==> config.mk <==
export PLATFORM = ihp-sg13g2
export DESIGN_NAME = wb_arbiter_2m
export DESIGN_NICKNAME = d
export VERILOG_FILES = /design/src/rtl/wb_arbiter_2m.sv
export SDC_FILE = /design/constraint.sdc
export NUM_CORES = 1
export LEC_CHECK = 0
export BUFFER_PORTS_ARGS = -buffer_cell sg13g2_buf_2
export CELL_PAD_IN_SITES_DETAIL_PLACEMENT = 0
export CELL_PAD_IN_SITES_GLOBAL_PLACEMENT = 1
export CORE_MARGIN = 24
export CORE_UTILIZATION = 15
export CTS_CLUSTER_DIAMETER = 120
export DETAILED_ROUTE_END_ITERATION = 8
export PLACE_DENSITY = 0.95
export SETUP_SLACK_MARGIN = 0.1
export SYNTH_ARGS = -nofsm -noshare
export SYNTH_HDL_FRONTEND = slang
export SYNTH_SLANG_ARGS = --single-unit
==> constraint.sdc <==
create_clock -name CLK_I -period 1.3 [get_ports CLK_I]
set_input_delay 0.13 -clock CLK_I [delete_from_list [all_inputs] [get_ports CLK_I]]
set_output_delay 0.13 -clock CLK_I [all_outputs]
set_load 0.005 [all_outputs]
==> src/rtl/wb_arbiter_2m.sv <==
// Two-master, one-slave Wishbone B4 classic arbiter with round-robin grant per CYC cycle.
// Define WB_ARBITER_TIMEOUT_EN to add a stalled-strobe timeout that answers the owner with ERR.
module wb_arbiter_2m #(
    parameter int ADRW = 32,
    parameter int DW   = 32,
    parameter int SELW = 4,
    parameter int TOW  = 4
) (
    input  logic            CLK_I,
    input  logic            RST_N_I,
    input  logic            M0_CYC_I,
    input  logic            M0_STB_I,
    input  logic            M0_WE_I,
    input  logic [ADRW-1:0] M0_ADR_I,
    input  logic [DW-1:0]   M0_DAT_I,
    input  logic [SELW-1:0] M0_SEL_I,
    output logic            M0_ACK_O,
    output logic            M0_ERR_O,
    input  logic            M1_CYC_I,
    input  logic            M1_STB_I,
    input  logic            M1_WE_I,
    input  logic [ADRW-1:0] M1_ADR_I,
    input  logic [DW-1:0]   M1_DAT_I,
    input  logic [SELW-1:0] M1_SEL_I,
    output logic            M1_ACK_O,
    output logic            M1_ERR_O,
    output logic [DW-1:0]   M_DAT_O,
    output logic            S_CYC_O,
    output logic            S_STB_O,
    output logic            S_WE_O,
    output logic [ADRW-1:0] S_ADR_O,
    output logic [DW-1:0]   S_DAT_O,
    output logic [SELW-1:0] S_SEL_O,
    input  logic [DW-1:0]   S_DAT_I,
    input  logic            S_ACK_I,
    input  logic            S_ERR_I,
    output logic [1:0]      GNT_O
);

    typedef enum logic [1:0] {
        IDLE = 2'd0,
        OWN0 = 2'd1,
        OWN1 = 2'd2
    } state_t;

    state_t state, state_nxt;
    logic   last, last_nxt;   // master served most recently; loses the next tie
    logic   stb_raw;
    logic   to_fire;

    always_ff @(posedge CLK_I or negedge RST_N_I) begin
        if (!RST_N_I) begin
            state <= IDLE;
            last  <= 1'b1;
        end else begin
            state <= state_nxt;
            last  <= last_nxt;
        end
    end

    always_comb begin
        // NOTE: defaults first so every path assigns both signals and no latch is inferred.
        state_nxt = state;
        last_nxt  = last;
        case (state)
            IDLE: begin
                if (M0_CYC_I && M1_CYC_I) state_nxt = last ? OWN0 : OWN1;
                else if (M0_CYC_I)        state_nxt = OWN0;
                else if (M1_CYC_I)        state_nxt = OWN1;
            end
            OWN0: begin
                if (!M0_CYC_I) begin
                    last_nxt  = 1'b0;
                    state_nxt = M1_CYC_I ? OWN1 : IDLE;
                end
            end
            OWN1: begin
                if (!M1_CYC_I) begin
                    last_nxt  = 1'b1;
                    state_nxt = M0_CYC_I ? OWN0 : IDLE;
                end
            end
            default: state_nxt = IDLE;
        endcase
    end

    assign stb_raw = (state == OWN0) ? M0_STB_I :
                     (state == OWN1) ? M1_STB_I : 1'b0;

`ifdef WB_ARBITER_TIMEOUT_EN
    logic [TOW-1:0] to_cnt;

    assign to_fire = stb_raw && (to_cnt == {TOW{1'b1}});

    always_ff @(posedge CLK_I or negedge RST_N_I) begin
        if (!RST_N_I) begin
            to_cnt <= '0;
        end else if ((state_nxt != state) || !stb_raw || S_ACK_I || S_ERR_I || to_fire) begin
            to_cnt <= '0;
        end else begin
            to_cnt <= to_cnt + 1'b1;
        end
    end
`else
    assign to_fire = 1'b0;
`endif

    // Slave-side mux and owner-only response routing; IDLE drives the bus to zero.
    always_comb begin
        S_CYC_O  = 1'b0;
        S_STB_O  = stb_raw & ~to_fire;
        S_WE_O   = 1'b0;
        S_ADR_O  = '0;
        S_DAT_O  = '0;
        S_SEL_O  = '0;
        M0_ACK_O = 1'b0;
        M0_ERR_O = 1'b0;
        M1_ACK_O = 1'b0;
        M1_ERR_O = 1'b0;
        case (state)
            OWN0: begin
                S_CYC_O  = M0_CYC_I;
                S_WE_O   = M0_WE_I;
                S_ADR_O  = M0_ADR_I;
                S_DAT_O  = M0_DAT_I;
                S_SEL_O  = M0_SEL_I;
                M0_ACK_O = S_ACK_I;
                M0_ERR_O = S_ERR_I | to_fire;
            end
            OWN1: begin
                S_CYC_O  = M1_CYC_I;
                S_WE_O   = M1_WE_I;
                S_ADR_O  = M1_ADR_I;
                S_DAT_O  = M1_DAT_I;
                S_SEL_O  = M1_SEL_I;
                M1_ACK_O = S_ACK_I;
                M1_ERR_O = S_ERR_I | to_fire;
            end
            default: ;
        endcase
    end

    assign M_DAT_O = S_DAT_I;
    assign GNT_O   = {state == OWN1, state == OWN0};

endmodule
==> ihp-sg13g2_excerpts/config.mk <==
# From ihp-sg13g2/config.mk (excerpt)
# The design's config.mk overrides what is set with ?=.
export DONT_USE_CELLS += \
sg13g2_lgcp_1 \
sg13g2_sighold \
sg13g2_slgcp_1 \
sg13g2_dfrbp_2
export CORE_MARGIN ?= 17.5
export PLACE_DENSITY ?= 0.65
export MIN_ROUTING_LAYER    ?= Metal2
export MAX_ROUTING_LAYER    ?= Metal5
==> ihp-sg13g2_excerpts/tech.lef <==
# From ihp-sg13g2/lef/sg13g2_tech.lef (excerpt)
LAYER Metal2
  TYPE ROUTING ;
  DIRECTION VERTICAL ;
  PITCH 0.48 ;
  WIDTH 0.20 ;
END Metal2
LAYER Metal3
  TYPE ROUTING ;
  DIRECTION HORIZONTAL ;
  PITCH 0.42 ;
  WIDTH 0.20 ;
END Metal3
LAYER Metal4
  TYPE ROUTING ;
  DIRECTION VERTICAL ;
  PITCH 0.48 ;
  WIDTH 0.20 ;
END Metal4
LAYER Metal5
  TYPE ROUTING ;
  DIRECTION HORIZONTAL ;
  PITCH 0.42 ;
  WIDTH 0.20 ;
END Metal5
# From ihp-sg13g2/lef/sg13g2_stdcell.lef (excerpt)
SITE CoreSite
  CLASS CORE ;
  SIZE 0.48 BY 3.78 ;
END CoreSite
==> ihp-sg13g2_excerpts/setRC.tcl <==
# From ihp-sg13g2/setRC.tcl (excerpt)
# kohm/um and pF/um, for estimates until the routed wires are extracted.
set_layer_rc -layer Metal2 -resistance 2.53519E-03 -capacitance 1.69121E-04
set_layer_rc -layer Metal3 -resistance 1.54329E-03 -capacitance 1.82832E-04
set_layer_rc -layer Metal4 -resistance 6.31424E-04 -capacitance 1.66454E-04
set_layer_rc -layer Metal5 -resistance 6.84051E-04 -capacitance 8.57431E-05
set_wire_rc -signal -resistance 2.07259E-03 -capacitance 1.73072E-04
set_wire_rc -clock -resistance 2.48603E-03 -capacitance 1.44812E-04
==> ihp-sg13g2_excerpts/cells.lib <==
/* An excerpt, not the whole library; the values are those that the flow read. It holds, for a
   selection of cell families, the type with the most total area after synthesis of run 1. It also
   covers part of the worst setup path after synthesis of run 1. Delay tables are given for some
   arcs of that path, cut to the rows and columns near its slews and loads. Of an arc's conditions,
   only those that set its delay on the path are kept. Everything else is left out. */
/* ihp-sg13g2/lib/sg13g2_stdcell_typ_1p20V_25C.lib */
library (sg13g2_stdcell_typ_1p20V_25C) {
  delay_model : table_lookup;
  capacitive_load_unit (1,pf);
  leakage_power_unit : "1pW";
  time_unit : "1ns";
  voltage_unit : "1V";
  nom_temperature : 25;
  nom_voltage : 1.2;
  operating_conditions (sg13g2_stdcell_typ_1p20V_25C) {
    process : 1;
    temperature : 25;
    voltage : 1.2;
  }
  lu_table_template (TIMING_DELAY_7x7ds1) {
    variable_1 : input_net_transition;
    variable_2 : total_output_net_capacitance;
  }
  cell (sg13g2_a22oi_1) {
    area : 10.8486;
    cell_leakage_power : 138.865;
    pin (Y) {
      direction : "output";
      function : "!((A1*A2)+(B1*B2))";
      max_capacitance : 0.3;
      timing () {
        related_pin : "B1";
        timing_sense : negative_unate;
        timing_type : combinational;
        when : "(A1 * !A2)";
        cell_fall (TIMING_DELAY_7x7ds1) {
          index_1 ("0.0186, 0.0966");
          index_2 ("0.001, 0.0234");
          values ( \
            "0.0392895, 0.132523", \
            "0.0650739, 0.169775" \
          );
        }
      }
    }
    pin (A1) {
      direction : "input";
      capacitance : 0.00310361;
    }
    pin (A2) {
      direction : "input";
      capacitance : 0.00309569;
    }
    pin (B1) {
      direction : "input";
      capacitance : 0.00303787;
    }
    pin (B2) {
      direction : "input";
      capacitance : 0.00301539;
    }
  }
  cell (sg13g2_and2_1) {
    area : 9.072;
    cell_leakage_power : 137.61;
    pin (X) {
      direction : "output";
      function : "(A*B)";
      max_capacitance : 0.3;
    }
    pin (A) {
      direction : "input";
      capacitance : 0.00254256;
    }
    pin (B) {
      direction : "input";
      capacitance : 0.00253612;
    }
  }
  cell (sg13g2_buf_1) {
    area : 7.2576;
    cell_leakage_power : 110.317;
    pin (X) {
      direction : "output";
      function : "A";
      max_capacitance : 0.3;
    }
    pin (A) {
      direction : "input";
      capacitance : 0.00226339;
    }
  }
  cell (sg13g2_buf_4) {
    area : 14.5152;
    pin (X) {
      direction : "output";
      function : "A";
      max_capacitance : 1.2;
      timing () {
        related_pin : "A";
        timing_sense : positive_unate;
        timing_type : combinational;
        cell_rise (TIMING_DELAY_7x7ds1) {
          index_1 ("0.0186, 0.0966, 0.174");
          index_2 ("0.001, 0.0936");
          values ( \
            "0.0708627, 0.146472", \
            "0.112562, 0.189354", \
            "0.142069, 0.221334" \
          );
        }
      }
    }
    pin (A) {
      direction : "input";
      capacitance : 0.00370215;
    }
  }
  cell (sg13g2_dfrbpq_1) {
    area : 48.9888;
    cell_leakage_power : 510.516;
    pin (Q) {
      direction : "output";
      function : "IQ";
      max_capacitance : 0.3;
      timing () {
        related_pin : "CLK";
        timing_sense : non_unate;
        timing_type : rising_edge;
        cell_rise (TIMING_DELAY_7x7ds1) {
          index_1 ("0.0186, 0.0966, 0.174");
          index_2 ("0.001, 0.0234, 0.039");
          values ( \
            "0.156312, 0.221556, 0.264872", \
            "0.193883, 0.259702, 0.303134", \
            "0.219552, 0.28525, 0.328671" \
          );
        }
      }
    }
    pin (CLK) {
      direction : "input";
      capacitance : 0.00276968;
    }
    pin (D) {
      direction : "input";
      capacitance : 0.00141962;
    }
    pin (RESET_B) {
      direction : "input";
      capacitance : 0.00508666;
    }
    ff (IQ,IQN) {
      clear : "RESET_B'";
      clocked_on : "CLK";
      next_state : "D";
    }
  }
  cell (sg13g2_inv_1) {
    area : 5.4432;
    cell_leakage_power : 63.0032;
    pin (Y) {
      direction : "output";
      function : "!(A)";
      max_capacitance : 0.3;
      timing () {
        related_pin : "A";
        timing_sense : negative_unate;
        timing_type : combinational;
        cell_rise (TIMING_DELAY_7x7ds1) {
          index_1 ("0.0186, 0.0966");
          index_2 ("0.001, 0.0234");
          values ( \
            "0.0205647, 0.0848969", \
            "0.0398334, 0.127379" \
          );
        }
      }
    }
    pin (A) {
      direction : "input";
      capacitance : 0.00286745;
    }
  }
}
# Yosys cells after proc, flatten, opt, wreduce, memory -nomap -nowiden
# Index checks and enable logic that the tools add are counted.
dict set report word_totals {
  ff_bits 3
  out_inout_bits 109
  elab_cells 35
}
dict set report op_classes {
  eq_ne 5
  n_mux 23
  n_reduce_logical 5
}
# operator count
set op_table {}
lappend op_table {{one-hot mux 32 bit (2 select lines)} 2}
lappend op_table {{two-way mux 2 bit} 7}
lappend op_table {{two-way mux 1 bit} 9}
lappend op_table {{one-hot mux 4 bit (2 select lines)} 1}
lappend op_table {{one-hot mux 1 bit (2 select lines)} 3}
lappend op_table {{one-hot mux 2 bit (3 select lines)} 1}
lappend op_table {{AND reduction 3 bit} 2}
lappend op_table {{inequality test 2 bit, second input constant} 2}
lappend op_table {{inequality test 4 bit, second input constant} 1}
lappend op_table {{equality test 2 x 1 -> 1 bit, second input constant} 1}
lappend op_table {{equality test 2 bit, second input constant} 1}
lappend op_table {{logical NOT 2 bit} 1}
lappend op_table {{nonzero test 2 bit} 1}
lappend op_table {{logical AND 1 bit} 1}

# Depth between registers and ports, before layout
# Gate-level depths: netlist of run 1.
dict set report depth {
  ltp_word 4
  mapped_depth 5
  depth_no_buf 3
}

# Worst setup path before layout of run 1
# No wires, ideal clock.
dict set report synth_timing {
  kind {reg2out}
  start {register state[0]}
  end {output port S_ADR_O[0]}
  t_arrival_ns 0.646
  required_ns 1.170
  path_slack_ns 0.524
  stages_incl_launch_ff 6
  n_path_buf 2
  cell_sequence {dfrbpq_1 -> nor2b_2 -> buf_8 -> buf_4 -> a22oi_1 -> inv_1}
}
dict set report synth_via {
  elab_chain_cells 2
  word_cells_on_any_way 3
}
# element line_no
set synth_lines {}
lappend synth_lines {{from (decl)} 46} ;# state_t state, state_nxt;
lappend synth_lines {{from (signal assigned)} 56} ;# state <= state_nxt;
lappend synth_lines {{equality test 2 bit or equality test 2 x 1 -> 1 bit (tied branches)} 120} ;# case (state)
lappend synth_lines {{one-hot mux 32 bit (2 select lines) *} 120}
lappend synth_lines {{to (decl)} 31} ;# output logic [ADRW-1:0] S_ADR_O,
# Every way passes the cells marked *; elsewhere a longest branch is shown, timed or not.

# Worst setup path after layout of run 1
dict set report layout_timing {
  start {register state[1]}
  end {output port S_ADR_O[3]}
}
# The elaborated chain is that of the path after synthesis.

# Use of the excerpt's cells after synthesis of run 1
# cell count area_um2
set synth_cell_usage {}
lappend synth_cell_usage {a22oi_1 71 770.3}
lappend synth_cell_usage {inv_1 72 391.9}
lappend synth_cell_usage {buf_1 33 239.5}
lappend synth_cell_usage {dfrbpq_1 3 147.0}
lappend synth_cell_usage {buf_4 6 87.1}
lappend synth_cell_usage {and2_1 6 54.4}
lappend synth_cell_usage {{types not in the excerpt (9)} 21 310.3}
lappend synth_cell_usage {{all cells} 212 2000.4}

# Worst setup path after synthesis of run 1, arc by arc
# No wires, ideal clock.
dict set report synth_launch {
  kind {reg2out}
  launch_clock_arrival_ns 0.0000
}
# cell arc edge_in_out in_slew_ns fanout load_cap_pF arc_delay_ns t_out_ns
set synth_arcs {}
lappend synth_arcs {dfrbpq_1 CLK->Q rise->rise 0.0000 6 0.0205 0.2039 0.2039}
lappend synth_arcs {nor2b_2 B_N->Y rise->rise 0.0918 2 0.0114 0.1450 0.3489}
lappend synth_arcs {buf_8 A->X rise->rise 0.0725 10 0.0359 0.0958 0.4447}
lappend synth_arcs {buf_4 A->X rise->rise 0.0335 10 0.0318 0.1040 0.5487}
lappend synth_arcs {a22oi_1 B1->Y rise->fall 0.0488 1 0.0028 0.0572 0.6058}
lappend synth_arcs {inv_1 A->Y fall->rise 0.0446 1 0.0050 0.0398 0.6457}
dict set report synth_path_end {
  t_arrival_ns 0.6457
  required_ns 1.1700
  path_slack_ns 0.5243
}

==> reports/qor.yml, run 1 <==
sta:
  period_share_pct: 86.0
  hold_violations: 0
  fmax_mhz: 895
  setup_viol: 0
  drv_fanout: 0
  tightest_slew_ns: 0.112
  rsz0062_at_grt: "false"
  skew_ns: 0.00166
  finalCriticalPeriod_ns: 1.12
  finalWorstSetupSlack_ns: 0.183
  drv_slew: 0
  setup_total_negative_slack_ns: 0
  slew_headroom_pct: 95.5
finish:
  final_cell_area_um2: 3820
  nNetsFinal: 597
  syn2layout_area_growth_pct: 90.5
  final_common_cell: "buf_2"
  drive_gt1_share_pct: 59.6
  finish.utilization_pct: 30.2
  n_antenna_cell: 0
  layout_common_cells: "236 x buf_2, 73 x inv_1, 71 x a22oi_1, 9 x buf_4, 9 x buf_1"
synthesis:
  synth_seq_cells: 3
  synth_compound_area_share_pct: 40.3
  syn_inst: 212
  ys_seq_area_share_pct: 7.35
  syn_area_um2: 2000
  muxShareOfSynthArea_pct: 0
  synth_comb_area_leader: "buffers and inverters"
  yosys.area_share.simple_pct: 6.08
  yosys.area.top_type_share_pct: 38.5
  avgSynthCellArea_um2: 9.45
  synth_area_leaders: "a22oi_1 39%, inv_1 20%, buf_1 12%"
  synth_nets: 390
  synth_xor_area_share_pct: 0
  ys_chip_area_um2: 2000
  synthDistinctLibCells: 15
  yosysTopAreaCell: "a22oi_1"
  ys_warn_count: 1
critical_path:
  critPathLaunchType: "flop"
  reg2reg_to: "state[0]$_DFFE_PN0P_"
  crit_fanout: 7
  rr_startpoint: "state[0]$_DFFE_PN0P_"
  critPathKind: "reg2out"
  ff2ff_path_depth: 3
  endpoint_kind: "output pin"
  cp.arrival_ns: 0.99
  startpoint: "state[1]$_DFFE_PN0P_"
  cp.required_ns: 1.17
  reg2reg_setup_slack_ns: 0.72
  critPathCapture: "S_ADR_O[3]"
power:
  p_comb_share_pct: 76.7
  p_int_mw: 0.731
  power_density_nw_per_um2: 319
  p_switching_mw: 0.486
  p_total_mw: 1.22
  ir_drop_mv: 4.28
  switching_share_pct: 39.9
  power_frac_clock_pct: 9.8
  power_frac_seq_pct: 13.6
  p_leak_nw: 572
clock_network:
  cts_buffers: 3
  postCtsHoldBufs: 0
  clkLatencyLatePin_ns: 0.15
  h-tree-depth: 1
  clock-sinks: 3
  cts_tree: "done"
  clockBufferDepth: 2
  path_clk_slew_ns: 0.03
  post-cts-setup-buffer-count: 0
  clockRootBuffer: "buf_4"
detailed_routing:
  via_per_inst: 4.98
  route.detailed.wl_per_inst_um: 30.5
  drt-initial-drc-count: 103
  routed_wl_um: 12800
  ant_nets: 0
  vias: 2082
  drc: 0
  firstDrtPassIters: 4
floorplanning:
  die_w_um: 164
  nWellTaps: 0
  core_um2: 12600
  initial_core_util_pct: 15.9
  io_pins: 287
  die_h_um: 164
  rows: 29
  die-area_um2: 26800
flow_run:
  cap_viol_max_count: 0
global_routing:
  grt_pass1_wl_um: 17000
  grt_start_max_net_pins: 9
  grt.total_usage_pct: 5.86
  antenna_found_initial: 0
  grt_pass1_vias: 2101
  overflow: 0
worst_hold_path:
  hp-class: "in2reg"
placed_design:
  pre_cts_ws_ns: 0.211
  io_buffers: 222
  dpl_cell_area_um2: 3700
  routabilityCongestion: 0.654
  dp_hpwl_um: 11700
outcome:
  status: "complete, no violations"
## registers in the layout (all words and copies together) (netlist names)
| name | cells |
|---|---|
| last | 1 |
| state | 2 |
## Yosys cell counts, drive strengths merged
| master | count |
|---|---|
| buf | 49 |
| or2 | 2 |
| inv | 72 |
| o21ai | 3 |
| nand2 | 1 |
| and2 | 6 |
| dfrbpq | 3 |
| a22oi | 71 |
| nor2b | 3 |
| a21oi | 1 |
| nor2 | 1 |
## per-stage QoR
| step | cells | hold WS [ns] |
|---|---|---|
| floorplan | 212 | 0.217 |
| global placement | 414 | 0.260 |
| detailed placement | 414 | 0.260 |
| CTS | 418 | 0.142 |
| global route | 418 | 0.143 |
| finish | 418 | 0.143 |
## worst max-delay path: stages, from the launching register on
cell      delay (ns)
dfrbpq_2        0.21
nor2b_2         0.12
buf_2           0.14
buf_2           0.14
a22oi_1         0.09
inv_1           0.04
buf_2           0.07
## power by group through the flow
| stage | sequential [mW] | combinational [mW] | clock [mW] |
|---|---|---|---|
| floorplan | 0.160 | 0.474 | 0 |
| global placement | 0.162 | 0.884 | 0 |
| detailed placement | 0.164 | 0.905 | 0 |
| CTS | 0.164 | 0.917 | 0.120 |
| global route | 0.168 | 1.03 | 0.132 |
| finish | 0.165 | 0.934 | 0.119 |
## final cells by class
cell class / count / area, um2
clock buffers: 3 / 43.5
clock inverters: 1 / 5.44
fillers: 910 / 8810
inverters: 72 / 392
multi-input cells: 88 / 931
flip-flops and latches: 3 / 151
repair buffers: 251 / 2290
## routing by layer
layer	track usage [%]	routed length (um)	vias up
Metal2	14.1	6460	965
Metal5	0	0	-
Metal4	0.0171	144	0
Metal1	-	-	1076
Metal3	9.79	6160	41
## cells by family (layout without fill, tap and decap cells)
logic type	Yosys count	count (layout)
DFF	3	3
and+or+nand+nor	13	13
buffers and inverters	121	327
AOI/OAI and AO/OA	75	75
## worst min path at each step
stage           startpoint                   end  cells past startpoint
6_report          M1_CYC_I  state[1]$_DFFE_PN0P_                      2
5_1_grt           M1_CYC_I  state[1]$_DFFE_PN0P_                      2
4_1_cts           M1_CYC_I  state[1]$_DFFE_PN0P_                      2
3_5_place_dp   S_DAT_I[10]           M_DAT_O[10]                      0
3_3_place_gp   S_DAT_I[10]           M_DAT_O[10]                      0
2_1_floorplan     M0_CYC_I  state[0]$_DFFE_PN0P_                      1
## what timing repair did
| action | CTS | global route |
|---|---|---|
| resized for setup | 8 | 16 |
| gates cloned | 0 | 0 |
| endpoints found under the setup margin | 25 | 74 |
No activity file was read; power rests on OpenSTA's default activity.
==> run 2, diff against run 1 <==
--- a/config.mk
+++ b/config.mk
@@ -8,7 +8,7 @@
 export BUFFER_PORTS_ARGS = -buffer_cell sg13g2_buf_2
 export CELL_PAD_IN_SITES_DETAIL_PLACEMENT = 0
 export CELL_PAD_IN_SITES_GLOBAL_PLACEMENT = 1
-export CORE_MARGIN = 24
+export CORE_MARGIN = 20
 export CORE_UTILIZATION = 15
 export CTS_CLUSTER_DIAMETER = 120
 export DETAILED_ROUTE_END_ITERATION = 8
==> run 2 against run 1 <==
Effect of this change:
- maximum frequency fell by 2.5%
- sequential cell count did not move
- count of clock-buffer cells in the layout did not move
- power rose by 1.8%
- wire length fell by 5.0%
- utilization rose by 0.43 points
- via count fell by 1.2%
- first-iteration DRC count fell by 5.8%
- critical endpoint is now S_DAT_O[7]
- global-route usage rose by 0.27 points
- highest routed layer unchanged
- sequential share of layout area fell by 0.056 points
- design area rose by 1.4%
- critical path type unchanged
==> reports/qor.yml, run 2 (synthesized netlist as in run 1, its figures left out) <==
critical_path:
  reg2reg_to: "state[0]$_DFFE_PN0P_"
  cp.arrival_ns: 1.02  # +0.03 ns
  reg2reg_setup_slack_ns: 0.71  # about the same
  critPathKind: "reg2out"
  ff2ff_path_depth: 3  # unchanged
  cp.required_ns: 1.17  # about the same
  critPathLaunchType: "flop"
  endpoint_kind: "output pin"
  crit_fanout: 8  # +1
  rr_startpoint: "state[0]$_DFFE_PN0P_"
detailed_routing:
  firstDrtPassIters: 4  # unchanged
  drt-initial-drc-count: 97  # -5.8%
  routed_wl_um: 12100  # -5.0%
  via_per_inst: 4.92  # -1.2%
  ant_nets: 0  # unchanged
  dr_wl_metal4_um: 299  # +110%
  drc: 0  # unchanged
  vias: 2057  # -1.2%
  dr_wl_metal3_um: 5200  # -16%
  wl_metal2_um: 6620  # +2.5%
  route.detailed.wl_per_inst_um: 29.0  # -5.0%
finish:
  multi_input_area_um2: 931  # unchanged
  largest_reg_flops: 2  # unchanged
  n_antenna_cell: 0  # unchanged
  syn2layout_area_growth_pct: 93.2
  layout_common_cells: "237 x buf_2, 73 x inv_1, 71 x a22oi_1, 7 x buf_1, 6 x and2_1"
  drive_gt1_share_pct: 60.0  # +0.48 points
  final_common_cell: "buf_2"
  nNetsFinal: 597  # unchanged
  final_cell_area_um2: 3870  # +1.4%
  regArea_um2: 151  # unchanged
  largestRegisters: "state (2), last (1)"
  fillers: 901  # -0.99%
  largest-register: "state"
floorplanning:
  initial_core_util_pct: 15.9  # unchanged
  die_w_um: 156  # -4.9%
  die_h_um: 156  # -4.9%
  nWellTaps: 0  # unchanged
  rows: 29  # unchanged
  io_pins: 287  # unchanged
  die-area_um2: 24200  # -9.5%
  core_um2: 12600  # unchanged
power:
  ir_drop_mv: 2.62  # -39%
  power_density_nw_per_um2: 320  # +0.38%
  p_leak_nw: 573  # about the same
  p_total_mw: 1.24  # +1.8%
sta:
  slew_headroom_pct: 95.2  # -0.34 points
  rsz0062_at_grt: "true"
  skew_ns: 0.000836  # -0.000819 ns
  finalCriticalPeriod_ns: 1.15  # +0.0286 ns
  fin_hold_ws_ns: 0.157  # +0.0136 ns
  setup_total_negative_slack_ns: 0  # unchanged
  drv_slew: 0  # unchanged
  setup_viol: 0  # unchanged
  fmax_mhz: 873  # -2.5%
  tightest_slew_ns: 0.121  # +0.00845 ns
  period_share_pct: 88.2  # +2.2 points
  finalWorstSetupSlack_ns: 0.154  # -0.0286 ns
  hold_violations: 0  # unchanged
  drv_fanout: 0  # unchanged
global_routing:
  grt_pass1_wl_um: 16200  # -4.8%
  grt_pass1_vias: 2021  # -3.8%
  grt.total_usage_pct: 6.13  # +0.27 points
  grt_start_max_net_pins: 9  # unchanged
  antenna_found_initial: 0  # unchanged
  overflow: 0  # unchanged
clock_network:
  cts_buffers: 3  # unchanged
  clockBufferDepth: 2  # unchanged
  clock-sinks: 3  # unchanged
  postCtsHoldBufs: 0  # unchanged
  h-tree-depth: 1  # unchanged
  clockRootBuffer: "buf_4"
  cts_tree: "done"
  path_clk_slew_ns: 0.03  # about the same
  clkLatencyLatePin_ns: 0.15  # about the same
placed_design:
  io_buffers: 222  # unchanged
  dpl_cell_area_um2: 3690  # -0.34%
  routabilityCongestion: 0.606  # -7.4%
  pre_cts_ws_ns: 0.145  # -0.0658 ns
  dp_hpwl_um: 11100  # -5.1%
flow_run:
  cap_viol_max_count: 0  # unchanged
outcome:
  status: "complete, no violations"
worst_hold_path:
  hp-class: "in2async"
run 2: timing repair:
action                     CTS  global route
setup endpoints to repair   62            63
cloned                       0             0
setup buffers                1             1
gates resized for setup     15            10
run 2: how the worst max path moves through the flow:
stage,startpoint,end,slack (ns),depth (start not counted)
floorplan,state[0]$_DFFE_PN0P_,S_ADR_O[0],0.52,5
CTS,state[0]$_DFFE_PN0P_,S_DAT_O[18],0.11,6
detailed placement,state[1]$_DFFE_PN0P_,S_DAT_O[18],0.14,6
finish,state[1]$_DFFE_PN0P_,S_DAT_O[7],0.15,6
global placement,state[0]$_DFFE_PN0P_,S_DAT_O[19],0.21,6
global route,state[1]$_DFFE_PN0P_,S_DAT_O[7],0.08,6
run 2: where the power goes:
part | switching, mW | internal [mW]
combinational | 0.436 | 0.520
clock | 0.0325 | 0.0860
sequential | 0.0143 | 0.150
run 2: through the flow:
step	instances	utilization, %
2_1_floorplan	212	-
3_3_place_gp	412	29.2
3_5_place_dp	412	29.2
4_1_cts	417	29.9
5_1_grt	418	30.6
6_report	418	30.6
run 2: cell type report:
cell class	instances	area share, %
sequential	3	3.89
clock buffer	3	1.13
clock inverter	1	0.141
inverter	72	10.1
multi-input combinational	88	24.1
timing repair buffer	251	60.7
run 2: layer usage:
layer | track usage (%) | part of all wire (%)
Metal2 | 16.1 | 55
Metal3 | 9.21 | 43
Metal4 | 0.0383 | 2.5
Metal5 | 0 | 0
run 2: critical path, cell delays in order, from the launching register on:
cell and delay (ns):
dfrbpq_2 0.21, nor2b_2 0.17, buf_4 0.14, buf_2 0.12, a22oi_1 0.09, inv_1 0.04
buf_2 0.08
==> run 3, diff against run 2 <==
--- a/config.mk
+++ b/config.mk
@@ -8,11 +8,12 @@
 export BUFFER_PORTS_ARGS = -buffer_cell sg13g2_buf_2
 export CELL_PAD_IN_SITES_DETAIL_PLACEMENT = 0
 export CELL_PAD_IN_SITES_GLOBAL_PLACEMENT = 1
+export CORE_ASPECT_RATIO = 1.4
 export CORE_MARGIN = 20
 export CORE_UTILIZATION = 15
 export CTS_CLUSTER_DIAMETER = 120
 export DETAILED_ROUTE_END_ITERATION = 8
-export PLACE_DENSITY = 0.95
+export PLACE_DENSITY = 0.94
 export SETUP_SLACK_MARGIN = 0.1
 export SYNTH_ARGS = -nofsm -noshare
 export SYNTH_HDL_FRONTEND = slang
==> run 3 against run 2 <==
Effect of this change:
- sequential cell count is the same
- worst setup slack worse by 0.00075 ns
- clock skew about the same
- first-iteration DRC count fell by 27%
- final cell count rose by 0.96%
- wire length is 2.5% lower
- sequential power about the same
- register-to-register slack about the same
- critical path type unchanged
- critical endpoint is now S_DAT_O[4]
- largest cell class unchanged
- largest power group unchanged
==> reports/qor.yml, run 3 (synthesized netlist as in run 1, its figures left out) <==
worst_hold_path:
  hp-class: "in2reg"
clock_network:
  clock-sinks: 3  # unchanged
  clkLatencyLatePin_ns: 0.15  # about the same
  cts_tree: "done"
  post-cts-setup-buffer-count: 0  # -1
  path_clk_slew_ns: 0.03  # about the same
  cts_buffers: 3  # unchanged
  clockBufferDepth: 2  # unchanged
  h-tree-depth: 1  # unchanged
  clockRootBuffer: "buf_4"
  postCtsHoldBufs: 0  # unchanged
sta:
  fmax_mhz: 872  # about the same
  setup_total_negative_slack_ns: 0  # unchanged
  hold_violations: 0  # unchanged
  tightest_slew_ns: 0.151  # +0.0308 ns
  drv_fanout: 0  # unchanged
  finalCriticalPeriod_ns: 1.15  # +0.000754 ns
  finalWorstSetupSlack_ns: 0.153  # -0.000754 ns
  setup_viol: 0  # unchanged
  drv_slew: 0  # unchanged
  slew_headroom_pct: 94.0  # -1.2 points
  rsz0062_at_grt: "true"
  skew_ns: 0.000654  # -0.000182 ns
  period_share_pct: 88.2  # about the same
finish:
  final_common_cell: "buf_2"
  largest-register: "state"
  layout_common_cells: "226 x buf_2, 73 x inv_1, 71 x a22oi_1, 19 x buf_1, 7 x buf_4"
  n_antenna_cell: 0  # unchanged
  largestRegisters: "state (2), last (1)"
  final_cell_area_um2: 3910  # +1.0%
  fin_cells: 422  # +0.96%
  finish.utilization_pct: 30.3  # -0.32 points
  largest_reg_flops: 2  # unchanged
  syn2layout_area_growth_pct: 95.2
  fillers: 934  # +3.7%
  nNetsFinal: 601  # +0.67%
  regArea_um2: 151  # unchanged
  multi_input_area_um2: 931  # unchanged
  drive_gt1_share_pct: 57.6  # -2.5 points
global_routing:
  overflow: 0  # unchanged
  grt_pass1_wl_um: 15800  # -2.3%
  grt_start_max_net_pins: 9  # unchanged
  grt.total_usage_pct: 6.05  # -0.075 points
  antenna_found_initial: 0  # unchanged
  grt_pass1_vias: 1985  # -1.8%
floorplanning:
  die_w_um: 138  # -12%
  die_h_um: 177  # +14%
  rows: 35  # +21%
  initial_core_util_pct: 15.5  # -0.32 points
  nWellTaps: 0  # unchanged
  core_um2: 12900  # +2.1%
  io_pins: 287  # unchanged
  die-area_um2: 24300  # +0.54%
critical_path:
  critPathLaunchType: "flop"
  cp.required_ns: 1.17  # about the same
  critPathKind: "reg2out"
  crit_fanout: 8  # unchanged
  cp.arrival_ns: 1.02  # about the same
  endpoint_kind: "output pin"
detailed_routing:
  via_per_inst: 4.87  # -1.0%
  route.detailed.wl_per_inst_um: 28.0  # -3.4%
  ant_nets: 0  # unchanged
  firstDrtPassIters: 4  # unchanged
  drc: 0  # unchanged
  routed_wl_um: 11800  # -2.5%
  vias: 2055  # -0.097%
  drt-initial-drc-count: 71  # -27%
placed_design:
  dp_hpwl_um: 10800  # -3.2%
  io_buffers: 222  # unchanged
  place_inst: 418  # +1.5%
  routabilityCongestion: 0.666  # +9.9%
  pre_cts_ws_ns: 0.130  # -0.0149 ns
  dpl_cell_area_um2: 3760  # +2.0%
power:
  p_comb_share_pct: 77.2  # about the same
  p_int_mw: 0.767  # +1.3%
  p_switching_mw: 0.485  # +0.45%
  power_frac_clock_pct: 9.6  # about the same
  p_leak_nw: 583  # +1.8%
  ir_drop_mv: 2.40  # -8.4%
  power_frac_seq_pct: 13.2  # about the same
  power_density_nw_per_um2: 320  # about the same
  switching_share_pct: 38.7  # -0.20 points
flow_run:
  cap_viol_max_count: 0  # unchanged
outcome:
  status: "complete, no violations"
==> run 3: cell types whose count changed in the layout (fill, tap and decap cells not counted) <==
cell | previous run | this run
buf_1 | 7 | 19
buf_2 | 237 | 226
buf_4 | 5 | 7
buf_8 | 5 | 6
==> run 3: per-stage QoR <==
| step | hold slack (ns) | total power [mW] |
|---|---|---|
| floorplan | 0.217 | 0.634 |
| global placement | 0.260 | 1.06 |
| detailed placement | 0.260 | 1.08 |
| CTS | 0.141 | 1.22 |
| global route | 0.147 | 1.34 |
| finish | 0.139 | 1.25 |
==> run 3: cell type report <==
| class | count | area share (%) |
|---|---|---|
| clock inverter | 1 | 0.139 |
| sequential | 3 | 3.85 |
| clock buffer | 3 | 1.11 |
| multi-input combinational | 88 | 23.8 |
| inverter | 72 | 10.0 |
| timing repair buffer | 255 | 61.1 |
==> run 3: per-layer routing <==
metal / routed length [um] / track usage [%] / part of all wire (%)
Metal2: 5630 / 14.0 / 48
Metal3: 6000 / 10.4 / 51
Metal4: 187 / 0.195 / 1.6
Metal5: 0 / 0 / 0
==> run 3: power by group through the flow <==
stage	sequential (mW)	combinational, mW	clock, mW
6_report	0.166	0.967	0.120
2_1_floorplan	0.160	0.474	0
5_1_grt	0.167	1.05	0.127
3_5_place_dp	0.163	0.914	0
3_3_place_gp	0.161	0.895	0
4_1_cts	0.164	0.932	0.122
==> run 3: critical path, cell delays in order (launching register included) <==
cell      delay, ns
dfrbpq_2       0.21
nor2b_2        0.14
buf_8          0.10
buf_1          0.12
buf_8          0.10
a22oi_1        0.07
inv_1          0.04
buf_2          0.08
==> run 3: final timing paths <==
kind	from	to	slack, ns	cells past startpoint
max	state[1]$_DFFE_PN0P_	S_DAT_O[4]	0.15	7
min	M1_CYC_I	state[1]$_DFFE_PN0P_	0.14	2
max reg2reg	state[0]$_DFFE_PN0P_	state[0]$_DFFE_PN0P_	0.70	3
min reg2reg	state[1]$_DFFE_PN0P_	last$_DFFE_PN1P_	0.34	1
max in group asynchronous	RST_N_I	state[0]$_DFFE_PN0P_	1.11	1
min in group asynchronous	RST_N_I	state[1]$_DFFE_PN0P_	0.17	1
==> run 3: repair_timing <==
item	4_1_cts	5_1_grt
endpoints found under the hold margin	0	0
setup endpoints to repair	34	26
gates resized for setup	12	9
